<file path="config.mk">
export PLATFORM = asap7
export DESIGN_NAME = mgpio_nasti_downsizer
export DESIGN_NICKNAME = d
export VERILOG_FILES = /design/src/rtl/mgpio_nasti_pkg.sv /design/src/rtl/mgpio_nasti_downsizer.sv
export SDC_FILE = /design/constraint.sdc
export NUM_CORES = 1
export LEC_CHECK = 0
export BUFFER_PORTS_ARGS = -buffer_cell BUFx2_ASAP7_75t_R
export CAP_MARGIN = 20
export CORE_MARGIN = 2
export CORE_UTILIZATION = 25
export CORNER = TC
export DETAILED_ROUTE_END_ITERATION = 7
export SLEW_MARGIN = 20
export SYNTH_ARGS = -nofsm -noshare
export SYNTH_HDL_FRONTEND = slang
export SYNTH_SLANG_ARGS = --single-unit
</file>
<file path="constraint.sdc">
# times in ps, capacitances in fF
create_clock -name clk -period 395 [get_ports clk]
set_clock_uncertainty 15 [all_clocks]
set_input_delay 0 -clock clk [delete_from_list [all_inputs] [get_ports clk]]
set_output_delay 0 -clock clk [all_outputs]
set_load 1 [all_outputs]
</file>
<file path="src/rtl/mgpio_nasti_pkg.sv">
// rtl/mgpio_nasti_pkg.sv - shared types and helpers for the mgpio NASTI-lite 32-to-8 downsizer
package mgpio_nasti_pkg;

  typedef logic [1:0] resp_t;

  localparam resp_t RESP_OKAY   = 2'b00;
  localparam resp_t RESP_SLVERR = 2'b10;
  localparam resp_t RESP_DECERR = 2'b11;

  localparam int LANES = 4;

  typedef enum logic [2:0] {
    IDLE,
    WR_REQ,
    WR_RESP,
    RD_REQ,
    RD_RESP,
    B_OUT,
    R_OUT
  } state_t;

  // Lowest enabled strobe lane strictly above cur; result is {found, lane}.
  function automatic logic [2:0] next_lane(input logic [3:0] strb, input logic [1:0] cur);
    logic [2:0] res;
    res = 3'b000;
    for (int i = LANES - 1; i >= 0; i--) begin
      if (strb[i] && (i > int'(cur))) begin
        res = {1'b1, 2'(i)};
      end
    end
    return res;
  endfunction

endpackage

</file>
<file path="src/rtl/mgpio_nasti_downsizer.sv">
// rtl/mgpio_nasti_downsizer.sv - splits 32-bit NASTI-lite transactions into serial byte beats
module mgpio_nasti_downsizer
  import mgpio_nasti_pkg::*;
#(
  parameter int ADDR_WIDTH = 13
) (
  input  logic                  clk,
  input  logic                  rst,
  input  logic [ADDR_WIDTH-1:0] s_awaddr,
  input  logic [2:0]            s_awprot,
  input  logic                  s_awvalid,
  output logic                  s_awready,
  input  logic [31:0]           s_wdata,
  input  logic [3:0]            s_wstrb,
  input  logic                  s_wvalid,
  output logic                  s_wready,
  output logic [1:0]            s_bresp,
  output logic                  s_bvalid,
  input  logic                  s_bready,
  input  logic [ADDR_WIDTH-1:0] s_araddr,
  input  logic [2:0]            s_arprot,
  input  logic                  s_arvalid,
  output logic                  s_arready,
  output logic [31:0]           s_rdata,
  output logic [1:0]            s_rresp,
  output logic                  s_rvalid,
  input  logic                  s_rready,
  output logic [ADDR_WIDTH-1:0] m_awaddr,
  output logic [2:0]            m_awprot,
  output logic                  m_awvalid,
  input  logic                  m_awready,
  output logic [7:0]            m_wdata,
  output logic                  m_wstrb,
  output logic                  m_wvalid,
  input  logic                  m_wready,
  input  logic [1:0]            m_bresp,
  input  logic                  m_bvalid,
  output logic                  m_bready,
  output logic [ADDR_WIDTH-1:0] m_araddr,
  output logic [2:0]            m_arprot,
  output logic                  m_arvalid,
  input  logic                  m_arready,
  input  logic [7:0]            m_rdata,
  input  logic [1:0]            m_rresp,
  input  logic                  m_rvalid,
  output logic                  m_rready
);

  localparam logic [ADDR_WIDTH-1:0] ADDR_MASK = ~ADDR_WIDTH'(3);

  state_t                  state, state_nx;
  logic [ADDR_WIDTH-1:0]   base;
  logic [2:0]              prot;
  logic [31:0]             wdata;
  logic [3:0]              wstrb;
  logic [1:0]              lane;
  resp_t                   acc;
  logic [31:0]             rdata;
  logic                    wr_acc, rd_acc;
  logic [2:0]              first_lane, nxt;

  // Write wins when both address channels are pending in the same cycle.
  assign wr_acc     = (state == IDLE) && s_awvalid && s_wvalid;
  assign rd_acc     = (state == IDLE) && !(s_awvalid && s_wvalid) && s_arvalid;
  assign first_lane = s_wstrb[0] ? 3'b100 : next_lane(s_wstrb, 2'd0);
  assign nxt        = next_lane(wstrb, lane);

  always_ff @(posedge clk) begin
    if (rst) begin
      state <= IDLE;
    end else begin
      state <= state_nx;
    end
  end

  always_comb begin
    state_nx = state;
    case (state)
      IDLE: begin
        if (wr_acc) begin
          state_nx = first_lane[2] ? WR_REQ : B_OUT;
        end else if (rd_acc) begin
          state_nx = RD_REQ;
        end
      end
      WR_REQ:  if (m_awready && m_wready) state_nx = WR_RESP;
      WR_RESP: if (m_bvalid) state_nx = nxt[2] ? WR_REQ : B_OUT;
      RD_REQ:  if (m_arready) state_nx = RD_RESP;
      RD_RESP: if (m_rvalid) state_nx = (lane == 2'd3) ? R_OUT : RD_REQ;
      B_OUT:   if (s_bready) state_nx = IDLE;
      R_OUT:   if (s_rready) state_nx = IDLE;
      default: state_nx = IDLE;
    endcase
  end

  always_ff @(posedge clk) begin
    if (rst) begin
      base  <= '0;
      prot  <= '0;
      wdata <= '0;
      wstrb <= '0;
      lane  <= '0;
      acc   <= RESP_OKAY;
      rdata <= '0;
    end else begin
      if (wr_acc) begin
        base  <= s_awaddr & ADDR_MASK;
        prot  <= s_awprot;
        wdata <= s_wdata;
        wstrb <= s_wstrb;
        lane  <= first_lane[1:0];
        acc   <= RESP_OKAY;
      end else if (rd_acc) begin
        base  <= s_araddr & ADDR_MASK;
        prot  <= s_arprot;
        lane  <= 2'd0;
        acc   <= RESP_OKAY;
      end
      if ((state == WR_RESP) && m_bvalid) begin
        acc <= acc | m_bresp;
        if (nxt[2]) lane <= nxt[1:0];
      end
      // Error beats still deliver their byte; the merged response carries the error.
      if ((state == RD_RESP) && m_rvalid) begin
        rdata[{lane, 3'b000} +: 8] <= m_rdata;
        acc                        <= acc | m_rresp;
        lane                       <= lane + 2'd1;
      end
    end
  end

  always_comb begin
    s_awready = wr_acc;
    s_wready  = wr_acc;
    s_arready = rd_acc;
    s_bvalid  = (state == B_OUT);
    s_bresp   = (state == B_OUT) ? acc : RESP_OKAY;
    s_rvalid  = (state == R_OUT);
    s_rresp   = (state == R_OUT) ? acc : RESP_OKAY;
    s_rdata   = rdata;
    m_awaddr  = base | ADDR_WIDTH'(lane);
    m_araddr  = base | ADDR_WIDTH'(lane);
    m_awprot  = prot;
    m_arprot  = prot;
    m_awvalid = (state == WR_REQ);
    m_wvalid  = (state == WR_REQ);
    m_wstrb   = (state == WR_REQ);
    m_wdata   = wdata[{lane, 3'b000} +: 8];
    m_bready  = (state == WR_RESP);
    m_arvalid = (state == RD_REQ);
    m_rready  = (state == RD_RESP);
  end

endmodule

</file>
### After elaboration in Yosys (flattened, before gate mapping)

Index checks and enable logic that the tools add are counted.

| cells by class | value |
|---|---|
| shifts and indexed selects | 3 |
| add/subtract/negate cells | 2 |
| mux-type cells | 35 |
| equal/unequal tests | 14 |
| bitwise logic cells | 3 |
| reductions and logical operators | 16 |
| order comparisons | 3 |

Operator list:

| operator | number |
|---|---|
| 3-bit two-way mux | 20 |
| 32-bit bitwise mux | 1 |
| 8-bit by 7-bit variable shift with 32-bit output (first input constant) | 1 |
| 32-bit by 6-bit indexed part select with 8-bit output | 1 |
| 8-bit by 7-bit indexed part select with 32-bit output | 1 |
| 13-bit two-way mux | 2 |
| 2-bit two-way mux | 11 |
| 3-bit one-hot mux with 7 select lines | 1 |
| 13-bit by 2-bit bitwise OR with 13-bit output | 1 |
| 1-bit logical AND | 11 |
| 3-bit equality test (second input constant) | 3 |
| 2-bit by 1-bit != test with 1-bit output (second input constant) | 4 |
| 5-bit negation with 7-bit output | 1 |
| 7-bit AND reduction | 1 |
| 3-bit by 2-bit equality test with 1-bit output (second input constant) | 2 |
| 2-bit > comparator (first input constant) | 2 |
| 2-bit != test (second input constant) | 2 |
| 2-bit bitwise OR | 2 |
| 4-bit nonzero test | 1 |
| 3-bit by 1-bit equality test with 1-bit output (second input constant) | 1 |
| 3-bit logical NOT | 1 |
| 3-bit != test (second input constant) | 1 |
| 2-bit by 1-bit adder with 2-bit output (second input constant) | 1 |
| 2-bit equality test (second input constant) | 1 |
| 3 further kinds | 3 |

| storage, ports and cells | value |
|---|---|
| input bits | 92 |
| output and inout port bits | 87 |
| logic and storage cells | 84 |
| bits in registers | 89 |

### Logic depth before layout (Yosys ltp)

Gate-level depths: netlist (run 1).

| logic depth | value |
|---|---|
| depth after elaboration | 9 |
| gate-level depth with buffers | 8 |
| depth with buffers taken out | 6 |

### Worst setup path after synthesis (run 1)

OpenSTA, ideal clock, no wires.

| path | value |
|---|---|
| path type | register to register |
| from | reg state[1] |
| to | reg rdata[22] (netlist: s_rdata[22]) |
| library setup time | 20.1 ps |
| arrival | 252.2 ps |
| path slack | 107.7 ps |
| cell stages (with the launch flop) | 9 |
| period minus slack after synthesis | 287.3 ps |
| data required time | 359.9 ps |
| path buffers | 3 |
| cells stage by stage | DFFHQNx1 > BUFx12f > INVx8 > OR4x2 > OR3x1 > BUFx6f > BUFx12f > NAND2x1 > OA211x2 |

| on the way | value |
|---|---|
| word-level cells in the longest chain between the ends | 2 |

RTL lines:

| what | line | text |
|---|---|---|
| start, declared | mgpio_nasti_downsizer.sv:51 | `state_t state, state_nx;` |
| start signal, assigned | mgpio_nasti_downsizer.sv:72 | `state <= state_nx;` |
| 3-bit equality test | mgpio_nasti_downsizer.sv:124 | `if ((state == RD_RESP) && m_rvalid) begin` |
| 1-bit logical AND | mgpio_nasti_downsizer.sv:124 |  |
| end signal, assigned by index | mgpio_nasti_downsizer.sv:125 | `rdata[{lane, 3'b000} +: 8] <= m_rdata;` |
| end, declared | mgpio_nasti_downsizer.sv:58 | `logic [31:0] rdata;` |

No other way between the ends.
A chain may end at the register's enable or synchronous reset.

### Worst setup path after layout (run 1)

| path | value |
|---|---|
| from | reg state[2] |
| to | reg base[6] |

| on the way | value |
|---|---|
| word-level cells in the longest chain between the ends | 4 |
| elaborated cells on any way between the ends | 7 |
| those cells by class | mux: 1; reduce/logical: 6 |

RTL lines:

| what | line | text |
|---|---|---|
| 3-bit logical NOT (*) | mgpio_nasti_downsizer.sv:63, mgpio_nasti_downsizer.sv:64 |  |
| 1-bit logical AND (on tied branches) (2 in series) | mgpio_nasti_downsizer.sv:63, mgpio_nasti_downsizer.sv:64 |  |
| 13-bit two-way mux or 2-bit nonzero test (tied branches) | -- |  |
| end signal, assigned | mgpio_nasti_downsizer.sv:107 | `base <= s_awaddr & ADDR_MASK;` |
| end signal, assigned | mgpio_nasti_downsizer.sv:114 | `base <= s_araddr & ADDR_MASK;` |
| end, declared | mgpio_nasti_downsizer.sv:52 | `logic [ADDR_WIDTH-1:0] base;` |

Mark *: on every way between the ends. The rest lies on a longest branch, timed or not.

==> results of run 1 <==
[flip-flops by register name (all words and copies together), names as in the netlist]
| register | count |
|---|---|
| state | 3 |
| wdata | 32 |
| lane | 2 |
| acc | 2 |
| wstrb | 3 |
| s_rdata | 32 |
| base | 11 |
| m_arprot | 3 |
[worst max-delay path: stages, from the launching register on]
cell	delay (ps)
DFFHQNx1	90
AND3x2	60
NAND2x2	16
BUFx3	41
AO21x1	37
BUFx2	19
OA211x2	30
BUFx2	20
[cell usage in the layout (no fill, tap or decap), drive strengths merged]
cell    instances
AO31            1
AOI21           1
NOR2           17
NAND3           1
OA21           12
DFFHQN         88
OA211          94
AND5            1
AND2            5
AOI221          1
OR3            10
AOI211          1
OR2             3
AND3           20
AO21           62
BUF           451
OR4             3
INV            82
NAND2          70
AO22            1
AO32            3
AND4            4
OAI21           3
[path summary, 6_finish.rpt]
check | slack (ps) | depth (start not counted) | endpoint | from
setup / recovery | 43 | 7 | base[6] | state[2]
hold / removal | 5 | 5 | state[2] | m_arready
setup reg to reg | 43 | 7 | base[6] | state[2]
hold reg to reg | 68 | 2 | s_rdata[12] | s_rdata[12]
[layer usage]
metal	share of wire, %	GRT usage [%]
M3	46	10.75
M6	0	0
M4	11	2.995
M7	0	0
M2	36	11.51
M5	6.8	2.552
[logic make-up after synthesis]
kind of cell | synth area share, %
AOI/OAI and AO/OA | 28.83
buffers and inverters | 14.40
and+or+nand+nor | 18.19
DFF | 38.58
[per-stage QoR]
| stage | utilization [%] | hold WS, ps |
|---|---|---|
| 2_1_floorplan | - | -18.57 |
| 3_3_place_gp | 30.11 | 6.863 |
| 3_5_place_dp | 30.11 | 6.864 |
| 4_1_cts | 35.17 | -34.73 |
| 5_1_grt | 37.98 | 1.472 |
| 6_report | 37.98 | 5.431 |
[what timing repair did]
item,in CTS,in global routing
endpoints found under the hold margin,88,49
hold buffers,160,92
setup buffers,0,0
[power by group]
group	internal, mW	total (mW)	switching [mW]
registers	0.349	0.388	0.0385
clock network	0.0574	0.147	0.0896
logic	0.296	0.554	0.258
[final cells by class]
type	instances	area, um2
multi-input cells	313	31.27
fillers	1236	160.6
flip-flops and latches	88	25.66
well taps	118	3.441
clock inverters	3	0.2187
inverters	79	3.805
clock buffers	11	1.196
repair buffers	440	32.75
==> results.tsv, run 1 <==
metric	value	unit
post-route cell area	98.34	um2
die height	20.31	um
IO Port Bufs	174	
Remaining DRCs	0	
DRT iter0 DRCs	107	
CP required	442	ps
M4 WL	233	um
Clock Sinks	88	
register bit total from synthesis	88	
top-count cell post-synth	OA211x2	
Wirelength per Cell	1.978	um
hold crit path type	input port to register	
Crit. End Element	register	
relative slew slack	58.67	%
VDD IR max	0.002678	V
synthesis-to-finish area growth	47.85	%
WS Path Type	register to register	
Die Wd	20.31	um
static leakage	95.44	nW
die area	412.5	um2
wire length on M2	757	um
dominant cells by area after synthesis	DFFHQNx1 39%, OA211x2 16%, NAND2x1 9.1%, AO21x1 8.2%, BUFx2 5.6%	
crit-path max FO	37	
first-pass iteration count of the detailed router	3	
Setup TNS Final	0	ps
Cell Area, Synth	66.51	um2
yosys warns	1	
Via Count	6484	
CP Data Arrival Time	399	ps
Root Driver	BUFx4	
Post-DP Area	77.97	um2
Place WS	75.57	ps
Final min period	351.5	ps
Layout Cells excl Fill	1052	
# IOs	179	
TritonCTS clock tree	done	
Synth Flop Type	DFFHQNx1	
Worst-Skew Late Latency	65	ps
remaining antenna violation count after routing	0	
fraction of layout cells with a size suffix above 1	62.53	%
DP HPWL	1396	um
first-pass GRT wire length	2984	um
largest area contributor in the netlist	DFFHQNx1	
Starting Density	25.69	%
final-report max-slew violation count	0	
Tot Pwr	1.088	mW
cts repair resizes	0	
Reg clk slew, reported paths	25	ps
Diodes inserted	0	
Clock Path Buffers	2	
number of core rows	59	
vias per cell	6.163	
RSZ-0062 raised after global routing	no	
top cells by count, synth	94 x OA211x2, 88 x DFFHQNx1, 74 x INVx1, 69 x NAND2x1, 62 x AO21x1	
Least-Margin Pin Slew	132.2	ps
period utilisation layout	89.00	%
worst setup margin	43.47	ps
Mapped Avg Cell Area	0.1223	um2
Netlist cell types	35	
endpoints failing setup	0	
DRT Wirelength	2081	um
Cell Pwr Density	11060	nW/um2
largest net degree at the start of global routing	86	
M3 WL	947	um
number of CTS-inserted buffers	9	
share of the synthesized area in the top cell type	38.58	%
syn_nets	636	
number of global-route vias before repair	5684	
number of max-cap violations	0	
register area share after synthesis	38.58	%
NumNets Final	1023	
outcome	finished clean	
Synth async-reset ratio	0	%
total track usage	5.656	%
Synth Instances	544	
routability cong.	0.5149	
CP Launch Type	register	
core area	258.9	um2
final hold vios	0	
H-tree levels	3	
placed cell count	784	
fmax	2845	MHz
grt total ovfl	0	
Power figures use the tool's default switching activity.
==> run 2: changes to the inputs <==
Settings changed: CTS_BUF_LIST from default to BUFx8_ASAP7_75t_R.
==> run 2 against run 1 <==
Effect of this change: clock-buffer cell count shrank 2; wire length decreased by 4.4%; cell count down 6.7%; fmax rose by 1.5%; die area is the same; final area is 4.8% lower; sequential cell count unchanged; clock power up 19%; global-route usage hardly changed; combinational power shrank 6.7%; hold slack worse by 4.4 ps; first-iteration DRC count unchanged; critical path type unchanged; critical endpoint is now acc[1].
==> results.tsv, run 2 (synthesis results as in run 1) <==
metric	value	unit	change
core area	258.9	um2	unchanged
number of CTS-inserted buffers	9		unchanged
remaining antenna violation count after routing	0		unchanged
Hold Path Depth	4		was 5
Seq pwr share	36.0	%	was 35.6%
Tot Pwr	1.082	mW	was 1.088 mW
crit-path max FO	14		was 37
r2r endpoint	acc[1]		was base[6]
routability cong.	0.5149		unchanged
fraction of layout cells with a size suffix above 1	59.33	%	was 62.53%
number of core rows	59		unchanged
Root Driver	BUFx8		was BUFx4
total track usage	5.670	%	was 5.656%
CP Data Arrival Time	375	ps	was 399 ps
sw power	0.3792	mW	was 0.3861 mW
DRT iter0 DRCs	107		unchanged
first-pass iteration count of the detailed router	4		was 3
die height	20.31	um	unchanged
NumNets Final	952		was 1023
DRT Wirelength	1990	um	was 2081 um
synthesis-to-finish area growth	40.79	%	was 47.85%
cts repair resizes	0		unchanged
Diodes inserted	0		unchanged
period utilisation layout	87.65	%	was 89.00%
vias per cell	6.252		was 6.163
r2r worst-path depth	7		unchanged
placed cell count	784		unchanged
outcome	finished clean		unchanged
Hold Crit Start	m_rdata[7]		was m_arready
Post-CTS Setup Bufs	0		unchanged
clock group share of total power	16.2	%	was 13.5%
grt total ovfl	0		unchanged
WHS	1.016	ps	was 5.431 ps
# hold bufs at CTS	161		was 160
IO Port Bufs	174		unchanged
Crit. End Element	register		unchanged
Wirelength per Cell	2.029	um	was 1.978 um
r2r setup slk	49	ps	was 43 ps
DP HPWL	1396	um	unchanged
Reg clk slew, reported paths	18	ps	was 25 ps
CP Launch Type	register		unchanged
first-pass GRT wire length	2991	um	was 2984 um
WS Path Type	register to register		unchanged
part of the power in combinational logic	47.8	%	was 50.9%
Clock Sinks	88		unchanged
Cell Pwr Density	11550	nW/um2	was 11060 nW/um2
# IOs	179		unchanged
H-tree levels	3		unchanged
fmax	2888	MHz	was 2845 MHz
TritonCTS clock tree	done		unchanged
largest net degree at the start of global routing	86		unchanged
endpoints failing setup	0		unchanged
Setup TNS Final	0	ps	unchanged
RSZ-0062 raised after global routing	no		unchanged
number of global-route vias before repair	5660		was 5684
CP required	424	ps	was 442 ps
Die Wd	20.31	um	unchanged
Sw Share	35.05	%	was 35.48%
Clock Path Buffers	2		unchanged
Least-Margin Pin Slew	131.0	ps	was 132.2 ps
die area	412.5	um2	unchanged
Starting Density	25.69	%	unchanged
relative slew slack	59.07	%	was 58.67%
Remaining DRCs	0		unchanged
hold crit path type	input port to register		unchanged
number of max-cap violations	0		unchanged
static leakage	90.24	nW	was 95.44 nW
final-report max-slew violation count	0		unchanged
Layout Cells excl Fill	981		was 1052
VDD IR max	0.002779	V	was 0.002678 V
Hold Crit Endpoint	s_rdata[31]		was state[2]
most frequent cells in the layout	355 x BUFx2, 94 x OA211x2, 88 x DFFHQNx1		was 427 x BUFx2, 94 x OA211x2, 88 x DFFHQNx1
leading cell type in the layout, fill and taps excluded	BUFx2		unchanged
cell internal pwr	0.7024	mW	was 0.7020 mW
Via Count	6133		was 6484
final hold vios	0		unchanged
r2r startpoint	state[2]		unchanged
Worst-Skew Late Latency	55	ps	was 65 ps
Final min period	346.2	ps	was 351.5 ps
-- run 2: cell types whose count changed in the layout (fill, tap and decap cells not counted) --
cell and change:
BUFx2 -72, BUFx10 -1, BUFx4 -9, INVx2 +1, INVx1 +1, BUFx8 +9
-- run 2: worst max-delay path: stages, from the launching register on --
cell	delay, ps
DFFHQNx1	84
INVx1	52
AND4x2	71
OR3x1	29
OA211x2	27
BUFx2	18
OA21x2	19
BUFx2	17
-- run 2: routing by layer --
layer	share of wire (%)	global-route usage (%)	wire (um)
M7	0	0	0
M6	0	0	0
M5	7.2	2.543	144
M4	12	2.986	231
M3	45	10.82	896
M2	36	11.51	717
-- run 2: how the worst max path moves through the flow --
stage / from / end / slack [ps] / depth (start not counted)
final: state[2] / acc[1] / 49 / 7
after global routing: state[2] / acc[1] / 40 / 7
after CTS: state[2] / base[5] / 72 / 6
after detailed placement: state[2] / s_rdata[17] / 76 / 4
after global placement: state[2] / s_rdata[17] / 77 / 4
after floorplan: state[1] / s_rdata[22] / 108 / 8
-- run 2: metrics by stage --
stage / util, % / setup WS (ps) / instance area (um2)
finish: 36.17 / 48.77 / 93.65
global route: 36.17 / 40.16 / 93.65
CTS: 35.38 / 71.54 / 91.61
detailed placement: 30.11 / 75.57 / 77.97
global placement: 30.11 / 76.68 / 77.97
floorplan: - / 107.7 / 66.51
-- run 2: power groups by stage --
stage / Clock, mW / Sequential, mW / Combinational, mW
2_1_floorplan: 0 / 0.390 / 0.387
3_3_place_gp: 0 / 0.399 / 0.458
3_5_place_dp: 0 / 0.399 / 0.459
4_1_cts: 0.177 / 0.390 / 0.511
5_1_grt: 0.185 / 0.392 / 0.547
6_report: 0.175 / 0.389 / 0.517
-- run 2: final cells by class --
| type | instances | area, um2 |
|---|---|---|
| Clock inverter | 5 | 0.3208 |
| Tap cell | 118 | 3.441 |
| Sequential cell | 88 | 25.66 |
| Inverter | 79 | 3.805 |
| Multi-Input combinational cell | 313 | 31.27 |
| Clock buffer | 9 | 1.575 |
| Fill cell | 1265 | 165.3 |
| Timing Repair Buffer | 369 | 27.57 |
